## config.mk

```make
export PLATFORM = ihp-sg13g2
export DESIGN_NAME = fifo_rd_sched
export DESIGN_NICKNAME = d
export VERILOG_FILES = /design/src/rtl/fifo_rd_sched_pkg.sv /design/src/rtl/fifo_rd_sched_rr_pick.sv /design/src/rtl/fifo_rd_sched.sv
export SDC_FILE = /design/constraint.sdc
export NUM_CORES = 1
export LEC_CHECK = 0
export BUFFER_PORTS_ARGS = -buffer_cell sg13g2_buf_1
export CAP_MARGIN = 25
export CORE_AREA = 20 20 83 86
export DETAILED_ROUTE_END_ITERATION = 10
export DIE_AREA = 0 0 103 106
export GPL_TIMING_DRIVEN = 0
export SYNTH_ARGS = -nofsm -noshare
export SYNTH_HDL_FRONTEND = slang
export SYNTH_HIERARCHICAL = 1
export SYNTH_SLANG_ARGS = --single-unit
```

## constraint.sdc

```tcl
create_clock -name rclk -period 1 [get_ports rclk]
set_input_delay 0.15 -clock rclk [delete_from_list [all_inputs] [get_ports rclk]]
set_output_delay 0.15 -clock rclk [all_outputs]
set_load 0.01 [all_outputs]
```

## src/rtl/fifo_rd_sched_pkg.sv

```systemverilog
// Shared definitions for the async-FIFO read-domain scheduler.
package fifo_rd_sched_pkg;

  localparam int ADDRSIZE = 4;  // FIFO address width
  localparam int DATASIZE = 8;  // FIFO word width
  localparam int BLW      = 3;  // burst-length field width

  typedef enum logic {
    IDLE  = 1'b0,
    BURST = 1'b1
  } rsched_state_t;

  // Decode a burst-length field into a word count; 0 stands for 2^BLW.
  function automatic logic [BLW:0] burst_words(input logic [BLW-1:0] len_field);
    return (len_field == '0) ? {1'b1, {BLW{1'b0}}} : {1'b0, len_field};
  endfunction

endpackage

```

## src/rtl/fifo_rd_sched_rr_pick.sv

```systemverilog
// Combinational round-robin select: first set request after rr_ptr_i, modulo NREQ.
module rr_pick #(
  parameter int NREQ = 2,
  parameter int PW   = (NREQ > 1) ? $clog2(NREQ) : 1
) (
  input  logic [NREQ-1:0] req_i,
  input  logic [PW-1:0]   rr_ptr_i,
  output logic [PW-1:0]   pick_o,
  output logic            any_o
);

  logic          found;
  logic [PW-1:0] idx;

  // Walk the requests starting one past the last served consumer.
  always_comb begin
    pick_o = '0;
    found  = 1'b0;
    idx    = '0;
    for (int i = 1; i <= NREQ; i++) begin
      idx = PW'((int'(rr_ptr_i) + i) % NREQ);
      if (!found && req_i[idx]) begin
        found  = 1'b1;
        pick_o = idx;
      end
    end
    any_o = |req_i;
  end

endmodule

```

## src/rtl/fifo_rd_sched.sv

```systemverilog
// Read-domain scheduler: round-robin grant of the single FIFO read port to
// NREQ consumers, bounded bursts, stall on empty/backpressure, abort on req drop.
module fifo_rd_sched
  import fifo_rd_sched_pkg::*;
#(
  parameter int NREQ = 2
) (
  input  logic                 rclk,
  input  logic                 rrst,
  input  logic [NREQ-1:0]      req,
  input  logic [NREQ*BLW-1:0]  len,
  input  logic [NREQ-1:0]      rd_ready,
  input  logic                 rempty,
  input  logic [DATASIZE-1:0]  rdata,
  output logic                 rinc,
  output logic [NREQ-1:0]      gnt,
  output logic                 rd_valid,
  output logic [DATASIZE-1:0]  rd_data,
  output logic                 rd_last,
  output logic                 busy
);

  localparam int PW = (NREQ > 1) ? $clog2(NREQ) : 1;

  rsched_state_t   state_q, state_d;
  logic [NREQ-1:0] gnt_q, gnt_d;
  logic [BLW:0]    cnt_q, cnt_d;
  logic [PW-1:0]   rr_ptr_q, rr_ptr_d;
  logic [PW-1:0]   gidx_q, gidx_d;   // index form of gnt_q, for rr_ptr update

  logic [PW-1:0]   pick;
  logic            any_req;
  logic [BLW-1:0]  len_sel;
  logic            req_g;
  logic            ready_g;

  rr_pick #(
    .NREQ (NREQ),
    .PW   (PW)
  ) u_rr_pick (
    .req_i    (req),
    .rr_ptr_i (rr_ptr_q),
    .pick_o   (pick),
    .any_o    (any_req)
  );

  // Handshake of the granted consumer only; gnt_q is zero outside a burst.
  assign req_g    = |(req & gnt_q);
  assign ready_g  = |(rd_ready & gnt_q);

  assign busy     = (state_q == BURST);
  assign rd_valid = busy && !rempty && req_g;
  assign rinc     = rd_valid && ready_g;
  assign rd_last  = rd_valid && (cnt_q == (BLW+1)'(1));
  assign rd_data  = rdata;
  assign gnt      = gnt_q;

  // Next-state logic: grant in IDLE, count down/abort in BURST.
  always_comb begin
    // NOTE: every variable is assigned a default first; a path that left one unassigned would infer a latch.
    state_d  = state_q;
    gnt_d    = gnt_q;
    cnt_d    = cnt_q;
    rr_ptr_d = rr_ptr_q;
    gidx_d   = gidx_q;
    len_sel  = '0;
    for (int i = 0; i < NREQ; i++) begin
      if (pick == PW'(i)) len_sel = len[i*BLW +: BLW];
    end

    case (state_q)
      IDLE: begin
        if (any_req) begin
          state_d = BURST;
          gnt_d   = NREQ'(1) << pick;
          gidx_d  = pick;
          cnt_d   = burst_words(len_sel);
        end
      end
      BURST: begin
        if (!req_g) begin
          state_d  = IDLE;
          gnt_d    = '0;
          rr_ptr_d = gidx_q;
        end else if (rinc) begin
          cnt_d = cnt_q - (BLW+1)'(1);
          if (cnt_q == (BLW+1)'(1)) begin
            state_d  = IDLE;
            gnt_d    = '0;
            rr_ptr_d = gidx_q;
          end
        end
      end
      default: state_d = IDLE;
    endcase
  end

  // State registers; reset leaves consumer 0 with first priority.
  always_ff @(posedge rclk or posedge rrst) begin
    if (rrst) begin
      state_q  <= IDLE;
      gnt_q    <= '0;
      cnt_q    <= '0;
      rr_ptr_q <= PW'(NREQ - 1);
      gidx_q   <= '0;
    end else begin
      // NOTE: non-blocking assignments so every register samples pre-edge values, independent of statement order.
      state_q  <= state_d;
      gnt_q    <= gnt_d;
      cnt_q    <= cnt_d;
      rr_ptr_q <= rr_ptr_d;
      gidx_q   <= gidx_d;
    end
  end

endmodule

```

==> results.json, run 1 <==
{
  "die_area_mm2": 0.0109,
  "max_freq_mhz": 1020,
  "synth_seq_cells": 9,
  "syn-num-nets": 106,
  "cp_top_family": "compound AO/OA/AOI/OAI gates",
  "grt_setup_unrepaired": "true",
  "cp-end-kind": "flip-flop",
  "syn_area_mm2": 0.00117,
  "finalPower_w": 0.00163,
  "overflow": 0,
  "io_buffers": 26,
  "cp.arrival_ns": 1.02,
  "wl_um": 3230,
  "critPathSlowestCell": "dfrbpq_2",
  "drc": 0,
  "firstDrtPassIters": 4,
  "vias": 749,
  "grt_pass1_vias": 723,
  "hold_class": "in -> async",
  "place_inst": 113,
  "cp_num_buf_inv": 1,
  "die_x_um": 103,
  "min_period_over_period_pct": 98.1,
  "worstMarginPinSlew_ns": 0.238,
  "crit_type": "reg -> reg",
  "worstSetupStartpointType": "flip-flop",
  "routabilityCongestion": 0.562,
  "synth.distinct_cells": 23,
  "synthCells": 85,
  "clockRootBuffer": "buf_2",
  "viasPerCell": 5.59,
  "cts_sinks": 9,
  "yosysWarnings": 4,
  "skew_ns": 0.00791,
  "clk_latency_ns": 0.17,
  "numCtsBuffers": 3,
  "routedWlPerCell_um": 24.1,
  "drtIter0Drc": 53,
  "ys_seq_area_share_pct": 37.7,
  "antenna_found_initial": 0,
  "track_usage_pct": 4.02,
  "period_needed_ns": 0.981,
  "fin_util_pct": 41.6,
  "ant_nets": 0,
  "num_rows": 16,
  "initial_utilization_pct": 31.0,
  "cp_cell_sequence": "inv_2 > a21oi_2 > mux2_1 > nor2_1 > a22oi_1 > o21ai_1",
  "clk_pin_slew_worst_paths_ns": 0.06,
  "nets": 156,
  "tritoncts": "built",
  "cp_max_fo": 8,
  "areaGrowthSynthToFinish_pct": 34.1,
  "required_ns": 1.04,
  "outcome": "completed",
  "drive_above_1_share_pct": 13.4,
  "cts_htree_levels": 1,
  "leakagePower_nw": 142,
  "taps": 0,
  "cts_max_path_buffers": 2,
  "stdcell_count": 134,
  "hpwl_um": 2440,
  "pin_count": 35,
  "dieHeight_um": 106,
  "grt_pass1_wl_um": 4640,
  "synth_area_per_cell_um2": 13.8,
  "worst_path_largest_cell_delay_ns": 0.21,
  "grt_max_degree": 9,
  "finalHoldViolCount": 0,
  "max-vdd-ir-drop_mv": 4.12,
  "slew_viol_final": 0,
  "fp.coreArea_mm2": 0.00377,
  "slew_headroom_pct": 90.5,
  "p_per_area_mw_per_mm2": 1040,
  "drv_fanout": 0,
  "drv_cap": 0,
  "diodes": 0,
  "setup_viol": 0
}
synthesized netlist by cell type:
library cell,instances,share of area [%]
buf_4,1,1.2
or2_2,1,0.93
nand2b_2,1,1.2
a21o_1,1,1.1
nand2_1,3,1.9
a22oi_1,5,4.6
nand2b_1,4,3.1
buf_1,9,5.6
nor3_1,6,4.7
and3_1,2,2.2
nor3_2,1,1.4
or2_1,3,2.3
nor4_1,4,3.7
o21ai_1,9,7.0
nor2_1,6,3.7
inv_1,6,2.8
or3_1,2,2.2
dfrbpq_1,9,38
nor2b_1,4,3.1
a21oi_1,3,2.3
and2_1,1,0.78
mux2_1,3,4.7
nor4_2,1,1.9
registers in the layout, summed over array words and instances, names as in the netlist:
name and cells:
gidx_q 1, cnt_q 4, busy 1, gnt 2
rr_ptr_q 1
placed cells by master, fill, tap and decap left out, types with 3 or more instances in the layout:
cell type / netlist / layout
inv_1: 6 / 6
or2_1: 3 / 3
buf_1: 9 / 52
mux2_1: 3 / 3
nor3_1: 6 / 6
o21ai_1: 9 / 9
nor2b_1: 4 / 4
buf_2: 0 / 5
nand2_1: 3 / 3
dfrbpq_2: 0 / 4
dfrbpq_1: 9 / 5
nor4_2: 1 / 3
a22oi_1: 5 / 5
nand2b_1: 4 / 4
nor2_1: 6 / 6
metrics by stage:
step | hold WS (ns) | setup TNS, ns | instance area (um2) | setup slack [ns]
after floorplan | 0.279 | 0 | 1170 | 0.0465
after global placement | 0.298 | -0.232 | 1360 | -0.139
after detailed placement | 0.309 | -0.331 | 1370 | -0.153
after CTS | 0.188 | 0 | 1440 | 0.00450
after global routing | 0.177 | -0.185 | 1570 | -0.0506
final | 0.195 | 0 | 1570 | 0.0187
cell type report:
| class | instances | area [um2] |
|---|---|---|
| fill | 254 | 2200 |
| multi-input combinational | 60 | 644 |
| sequential | 9 | 448 |
| timing repair buffer | 45 | 330 |
| buffer | 10 | 79.8 |
| inverter | 6 | 34.5 |
| clock buffer | 3 | 27.2 |
| clock inverter | 1 | 5.44 |
power breakdown:
part / switching (W) / internal (W)
registers: 0.000101 / 0.000717
clock network: 0.0000858 / 0.0000628
logic: 0.000371 / 0.000297
kinds of logic (layout without fill, tap and decap cells):
group           count (synthesis)  in the layout  share of synthesized area (%)
simple gates                   39             39                           33.0
compound gates                 18             18                           15.0
buf+inv                        16             65                           9.61
flops                           9              9                           37.7
mux                             3              3                           4.65
layer usage:
layer	wire, um	GRT usage [%]	vias to the layer above
Metal1	-	-	393
Metal2	1530	9.98	341
Metal3	1600	6.58	15
Metal4	102	0	0
Metal5	0	0	-
worst reg2reg max path: cells and delay by family, from the launching register on:
kind	cells	stage delay [ns]
AOI/OAI and AO/OA	3	0.33
buffers and inverters	1	0.03
DFF	1	0.21
muxes	1	0.22
and+or+nand+nor	1	0.06
repair_timing:
item,4_1_cts,5_1_grt
gates resized for setup,4,5
pin swaps,1,5
endpoints found under the hold margin,0,0
hold buffers,0,0
setup endpoints to repair,7,10
setup buffers,3,14
worst paths after layout:
kind / startpoint / to / slack (ns) / cells past startpoint
min in group rclk: len[1] / cnt_q[1]$_DFFE_PP0P_ / 0.30 / 4
worst max register to register: rr_ptr_q$_DFFE_PP1P_ / cnt_q[3]$_DFFE_PP0P_ / 0.02 / 6
worst min register to register: gidx_q$_DFFE_PP0P_ / gidx_q$_DFFE_PP0P_ / 0.33 / 2
worst max-delay path: rr_ptr_q$_DFFE_PP1P_ / cnt_q[3]$_DFFE_PP0P_ / 0.02 / 6
max in group asynchronous: rrst / cnt_q[2]$_DFFE_PP0P_ / 0.51 / 3
worst min-delay path: rrst / cnt_q[3]$_DFFE_PP0P_ / 0.19 / 2
Power figures use the tool's default switching activity.
==> run 2, diff against run 1 <==
Settings changed: CELL_PAD_IN_SITES_DETAIL_PLACEMENT set to 1, CELL_PAD_IN_SITES_GLOBAL_PLACEMENT set to 2, CORE_AREA 20 20 83 86 to not set, CORE_MARGIN set to 20, CORE_UTILIZATION set to 24, DIE_AREA 0 0 103 106 to not set, PLACE_DENSITY_LB_ADDON set to 0.1.
==> run 2 against run 1 <==
Cell count down 3.7%. Hold slack worse by 0.0034 ns. Sequential cell count is the same. Global-route usage is 0.063 points lower. Combinational power fell by 3.3%. Worst setup slack improved by 0.036 ns. Non-clock buffer count down 5. Total power grew 2.2%. Die area grew 10%. Fmax grew 3.8%. Critical endpoint unchanged.
==> results.json, run 2 (synthesized netlist as in run 1, its figures left out) <==
{
  "hpwl_um": 2690,
  "io_buffers": 26,
  "hold-worst-slack_ns": 0.191,
  "antenna_found_initial": 0,
  "ant_nets": 0,
  "max_freq_mhz": 1060,
  "final_area_mm2": 0.00156,
  "grt_pass1_wl_um": 5140,
  "drv_fanout": 0,
  "p_int_w": 0.00113,
  "worstSetupStartpointType": "flip-flop",
  "tritoncts": "built",
  "place_ws_ns": -0.254,
  "num_rows": 17,
  "r2r_slack_ns": 0.05,
  "cp_num_buf_inv": 1,
  "cp_cell_sequence": "inv_2 > a21oi_2 > mux2_1 > nor2_1 > a22oi_1 > o21ai_1",
  "fp.coreArea_mm2": 0.00447,
  "required_ns": 1.04,
  "critPathSlowestCell": "mux2_1",
  "final_cell_mix": "buf_1 (46), o21ai_1 (9)",
  "final_common_cell": "buf_1",
  "drc": 0,
  "pwr-share-clk_pct": 11.9,
  "finalPower_w": 0.00167,
  "seq_power_share_pct": 49.5,
  "cp.arrival_ns": 0.99,
  "cp-end-kind": "flip-flop",
  "cts_htree_levels": 1,
  "drive_above_1_share_pct": 17.1,
  "reg2reg_depth": 6,
  "worst_path_largest_cell_delay_ns": 0.20,
  "nets": 151,
  "diodes": 0,
  "outcome": "completed",
  "stdcell_count": 129,
  "track_usage_pct": 3.95,
  "drv_cap": 0,
  "crit_end": "cnt_q[3]$_DFFE_PP0P_",
  "grt_setup_unrepaired": "true",
  "largest-register": "cnt_q",
  "path_depth": 6,
  "crit_start": "rr_ptr_q$_DFFE_PP1P_",
  "cp_top_family": "compound AO/OA/AOI/OAI gates",
  "finalHoldViolCount": 0,
  "max-vdd-ir-drop_mv": 5.00,
  "p_per_area_mw_per_mm2": 1070,
  "period_needed_ns": 0.946,
  "skew_ns": 0.00183,
  "grt_max_degree": 9,
  "clk_latency_ns": 0.17,
  "r2r-start": "rr_ptr_q$_DFFE_PP1P_",
  "areaGrowthSynthToFinish_pct": 33.3,
  "final.setup.worst_slack_ns": 0.0542,
  "wl_um": 3360,
  "slew_viol_final": 0,
  "cts_sinks": 9,
  "dieHeight_um": 110,
  "swShare_pct": 32.2,
  "pin_count": 35,
  "timing.rr.end": "cnt_q[3]$_DFFE_PP0P_",
  "place_inst": 113,
  "vias": 728,
  "min_period_over_period_pct": 94.6,
  "viasPerCell": 5.64,
  "crit_type": "reg -> reg",
  "clockRootBuffer": "buf_4",
  "die_area_mm2": 0.0121,
  "routabilityCongestion": 0.598,
  "leakagePower_nw": 176,
  "die_x_um": 110,
  "drtIter0Drc": 33,
  "dpl-instance-area_mm2": 0.00137,
  "taps": 0,
  "overflow": 0,
  "largest_register_ffs": 4,
  "clk_pin_slew_worst_paths_ns": 0.04,
  "power.net_switching_w": 0.000538,
  "slew_headroom_pct": 90.4,
  "firstDrtPassIters": 4,
  "cp_max_fo": 6,
  "grt_pass1_vias": 751,
  "worstMarginPinSlew_ns": 0.241,
  "setup_viol": 0,
  "hold_class": "in -> async",
  "routedWlPerCell_um": 26.0,
  "initial_utilization_pct": 26.2,
  "numCtsBuffers": 3,
  "cts_max_path_buffers": 2,
  "p_comb_share_pct": 38.6
}
run 2: cell types whose count changed in the layout (fill, tap and decap cells not counted), sizes merged:
cell / delta
buf: -5
run 2: timing repair:
action / CTS / global route
setup endpoints to repair: 6 / 6
gates resized for setup: 5 / 8
hold buffers: 0 / 0
setup buffers: 4 / 8
pin swaps: 2 / 7
run 2: power groups by stage:
stage                     sequential, W  clock, W  combinational (W)
after global placement         0.000813         0           0.000547
final                          0.000826  0.000199           0.000645
after detailed placement       0.000817         0           0.000558
after floorplan                0.000796         0           0.000389
after CTS                      0.000819  0.000202           0.000577
after global routing           0.000846  0.000225           0.000718
run 2: area by class of cell:
cell class,instances,area (um2)
Inverter,6,34.5
Multi-Input combinational cell,60,650
Sequential cell,9,452
Clock buffer,3,43.5
Buffer,10,79.8
Timing Repair Buffer,40,296
Clock inverter,1,5.44
Fill cell,346,2910
run 2: worst min path at each step:
stage                        from                   end  cells after the start
2_1_floorplan  gidx_q$_DFFE_PP0P_    gidx_q$_DFFE_PP0P_                      2
3_3_place_gp   gidx_q$_DFFE_PP0P_    gidx_q$_DFFE_PP0P_                      2
3_5_place_dp   gidx_q$_DFFE_PP0P_    gidx_q$_DFFE_PP0P_                      2
4_1_cts                      rrst  rr_ptr_q$_DFFE_PP1P_                      2
5_1_grt                      rrst  rr_ptr_q$_DFFE_PP1P_                      2
6_report                     rrst  rr_ptr_q$_DFFE_PP1P_                      2
run 2: routing by layer:
metal,routed length (um),global-route usage [%]
Metal2,1830,9.72
Metal3,1480,6.50
Metal4,49,0
Metal5,0,0
run 2: per-stage QoR:
| step | util, % | TNS, ns |
|---|---|---|
| 3_5_place_dp | 30.7 | -0.641 |
| 6_report | 34.9 | 0 |
| 3_3_place_gp | 30.4 | -0.691 |
| 2_1_floorplan | - | 0 |
| 5_1_grt | 34.9 | -0.0523 |
| 4_1_cts | 33.0 | 0 |
run 2: worst reg2reg max path, stage delays in order (launching register included):
cell	delay, ns
dfrbpq_2	0.19
inv_2	0.03
a21oi_2	0.14
mux2_1	0.21
nor2_1	0.06
a22oi_1	0.09
o21ai_1	0.10
==> run 3, diff against run 2 <==
Settings changed: REMOVE_ABC_BUFFERS set to 1.
==> run 3 against run 2 <==
The flow now finishes with violations (negative setup slack). Core utilization down 0.49 points. Sequential power shrank 2%. Global-route usage down 0.38 points. Clock skew up 0.0012 ns. Clock-buffer cell count unchanged. Hold slack lost 0.00088 ns. Wire length is 7.4% lower. Via count decreased by 6.3%. Non-clock buffer count is 14 lower. Design area fell by 1.4%. Sequential share of layout area down 0.062 points. Clock power is 4% lower. Largest power group unchanged.
==> results.json, run 3 (synthesized netlist as in run 1, its figures left out) <==
{
  "outcome": "complete, but fails checks",
  "violations": "negative setup slack",
  "cp_max_fo": 4,
  "hold-worst-slack_ns": 0.191,
  "required_ns": 0.85,
  "p_per_area_mw_per_mm2": 1130,
  "clk_latency_ns": 0.16,
  "crit_path_frequent_cell": "buf_2",
  "drive_above_1_share_pct": 25.2,
  "viasPerCell": 5.93,
  "critPathSlowestCell": "dfrbpq_2",
  "use_metal3_pct": 5.73,
  "setup_viol": 5,
  "max_freq_mhz": 968,
  "cp.arrival_ns": 0.88,
  "min_period_over_period_pct": 103,
  "initial_utilization_pct": 26.2,
  "die_area_mm2": 0.0121,
  "dpl-instance-area_mm2": 0.00124,
  "vias": 682,
  "die_x_um": 110,
  "hpwl_um": 2260,
  "final_common_cell": "buf_1",
  "grt_pass1_vias": 715,
  "cts_max_path_buffers": 2,
  "worstMarginPinSlew_ns": 0.251,
  "clockRootBuffer": "buf_4",
  "slew_viol_final": 0,
  "skew_ns": 0.00304,
  "hold_buffers": 0,
  "finalPower_w": 0.00173,
  "max-vdd-ir-drop_mv": 12.8,
  "largest-register": "cnt_q",
  "pin_count": 35,
  "grt_max_degree": 9,
  "taps": 0,
  "num_rows": 17,
  "worstSetupStartpointType": "flip-flop",
  "routedWlPerCell_um": 27.0,
  "areaGrowthSynthToFinish_pct": 31.5,
  "cts_sinks": 9,
  "finalHoldViolCount": 0,
  "busiest_layer": "Metal2",
  "cp-end-kind": "output pin",
  "routabilityCongestion": 0.465,
  "drtIter0Drc": 21,
  "drv_fanout": 0,
  "final_cell_mix": "buf_1 (25), o21ai_1 (9), buf_2 (8)",
  "leakagePower_nw": 180,
  "period_needed_ns": 1.03,
  "track_usage_pct": 3.57,
  "metal4_usage_pct": 0,
  "wl_um": 3110,
  "slew_headroom_pct": 90.0,
  "grt_pass1_wl_um": 4750,
  "final_area_mm2": 0.00154,
  "grt_setup_unrepaired": "true",
  "firstDrtPassIters": 4,
  "dieHeight_um": 110,
  "diodes": 0,
  "cp_num_buf_inv": 3,
  "nets": 137,
  "numCtsBuffers": 3,
  "ant_nets": 0,
  "clk_pin_slew_worst_paths_ns": 0.04,
  "worst_path_largest_cell_delay_ns": 0.19,
  "drc": 0,
  "cp_cell_sequence": "a22oi_1 > buf_2 > nor3_2 > buf_2 > buf_8",
  "groute.layer.metal2.usage_pct": 8.97,
  "largest_register_ffs": 4,
  "drv_cap": 0,
  "tritoncts": "built",
  "fp.coreArea_mm2": 0.00447,
  "cts_htree_levels": 1,
  "overflow": 0,
  "crit_type": "reg -> out",
  "hold_class": "in -> async",
  "antenna_found_initial": 0,
  "cp_top_family": "buffers and inverters",
  "io_buffers": 18,
  "final.setup.worst_slack_ns": -0.0331
}
==> run 3: changes by cell type in the layout (fill, tap and decap cells not counted) <==
cell and change:
buf_1 -21, buf_2 +5, dfrbpq_1 +4, dfrbpq_2 -4, buf_8 +3, nor3_1 -3
nor3_2 +3, a21oi_1 -1, a21oi_2 +1, buf_4 -1, inv_1 +1, inv_2 -1
nor4_1 -1, nor4_2 +1
==> run 3: path summary, 6_finish.rpt <==
path,depth (start not counted),end,startpoint,slack [ns]
min,2,rr_ptr_q$_DFFE_PP1P_,rrst,0.19
max,5,rinc,gnt[0]$_DFFE_PP0P_,-0.03
min in group rclk,0,rd_data[0],rdata[0],0.30
min reg2reg,2,gidx_q$_DFFE_PP0P_,gidx_q$_DFFE_PP0P_,0.31
max in group asynchronous,3,cnt_q[3]$_DFFE_PP0P_,rrst,0.51
max reg2reg,7,cnt_q[0]$_DFFE_PP0P_,gnt[0]$_DFFE_PP0P_,-0.03
==> run 3: stage by stage <==
| stage | TNS (ns) | util, % | worst slack, ns | std cells |
|---|---|---|---|---|
| after floorplan | 0 | - | 0.00933 | 75 |
| after global placement | -0.816 | 27.3 | -0.265 | 93 |
| after detailed placement | -0.722 | 27.8 | -0.266 | 96 |
| after CTS | 0 | 32.0 | 0.00546 | 111 |
| after global routing | -0.439 | 34.4 | -0.0744 | 115 |
| final | -0.0879 | 34.4 | -0.0331 | 115 |
==> run 3: routing by layer <==
layer,vias up,routed length (um),share of wire [%]
Metal1,358,-,-
Metal5,-,0,0
Metal2,324,1830,59
Metal4,0,0,0
Metal3,0,1280,41
==> run 3: area by class of cell <==
class,count,area (um2)
Clock buffer,3,43.5
Clock inverter,1,5.44
Fill cell,339,2930
Inverter,6,32.7
Multi-Input combinational cell,60,688
Sequential cell,9,445
Timing Repair Buffer,36,325
==> run 3: timing repair <==
item	4_1_cts	5_1_grt
endpoints found under the setup margin	8	8
resized for setup	9	12
setup buffers	11	4
pin swaps	5	7
==> run 3: power breakdown <==
| group | switching (W) | internal [W] |
|---|---|---|
| combinational | 0.000386 | 0.000349 |
| clock | 0.0000794 | 0.000113 |
| sequential | 0.0000943 | 0.000712 |
| total | 0.000560 | 0.00117 |
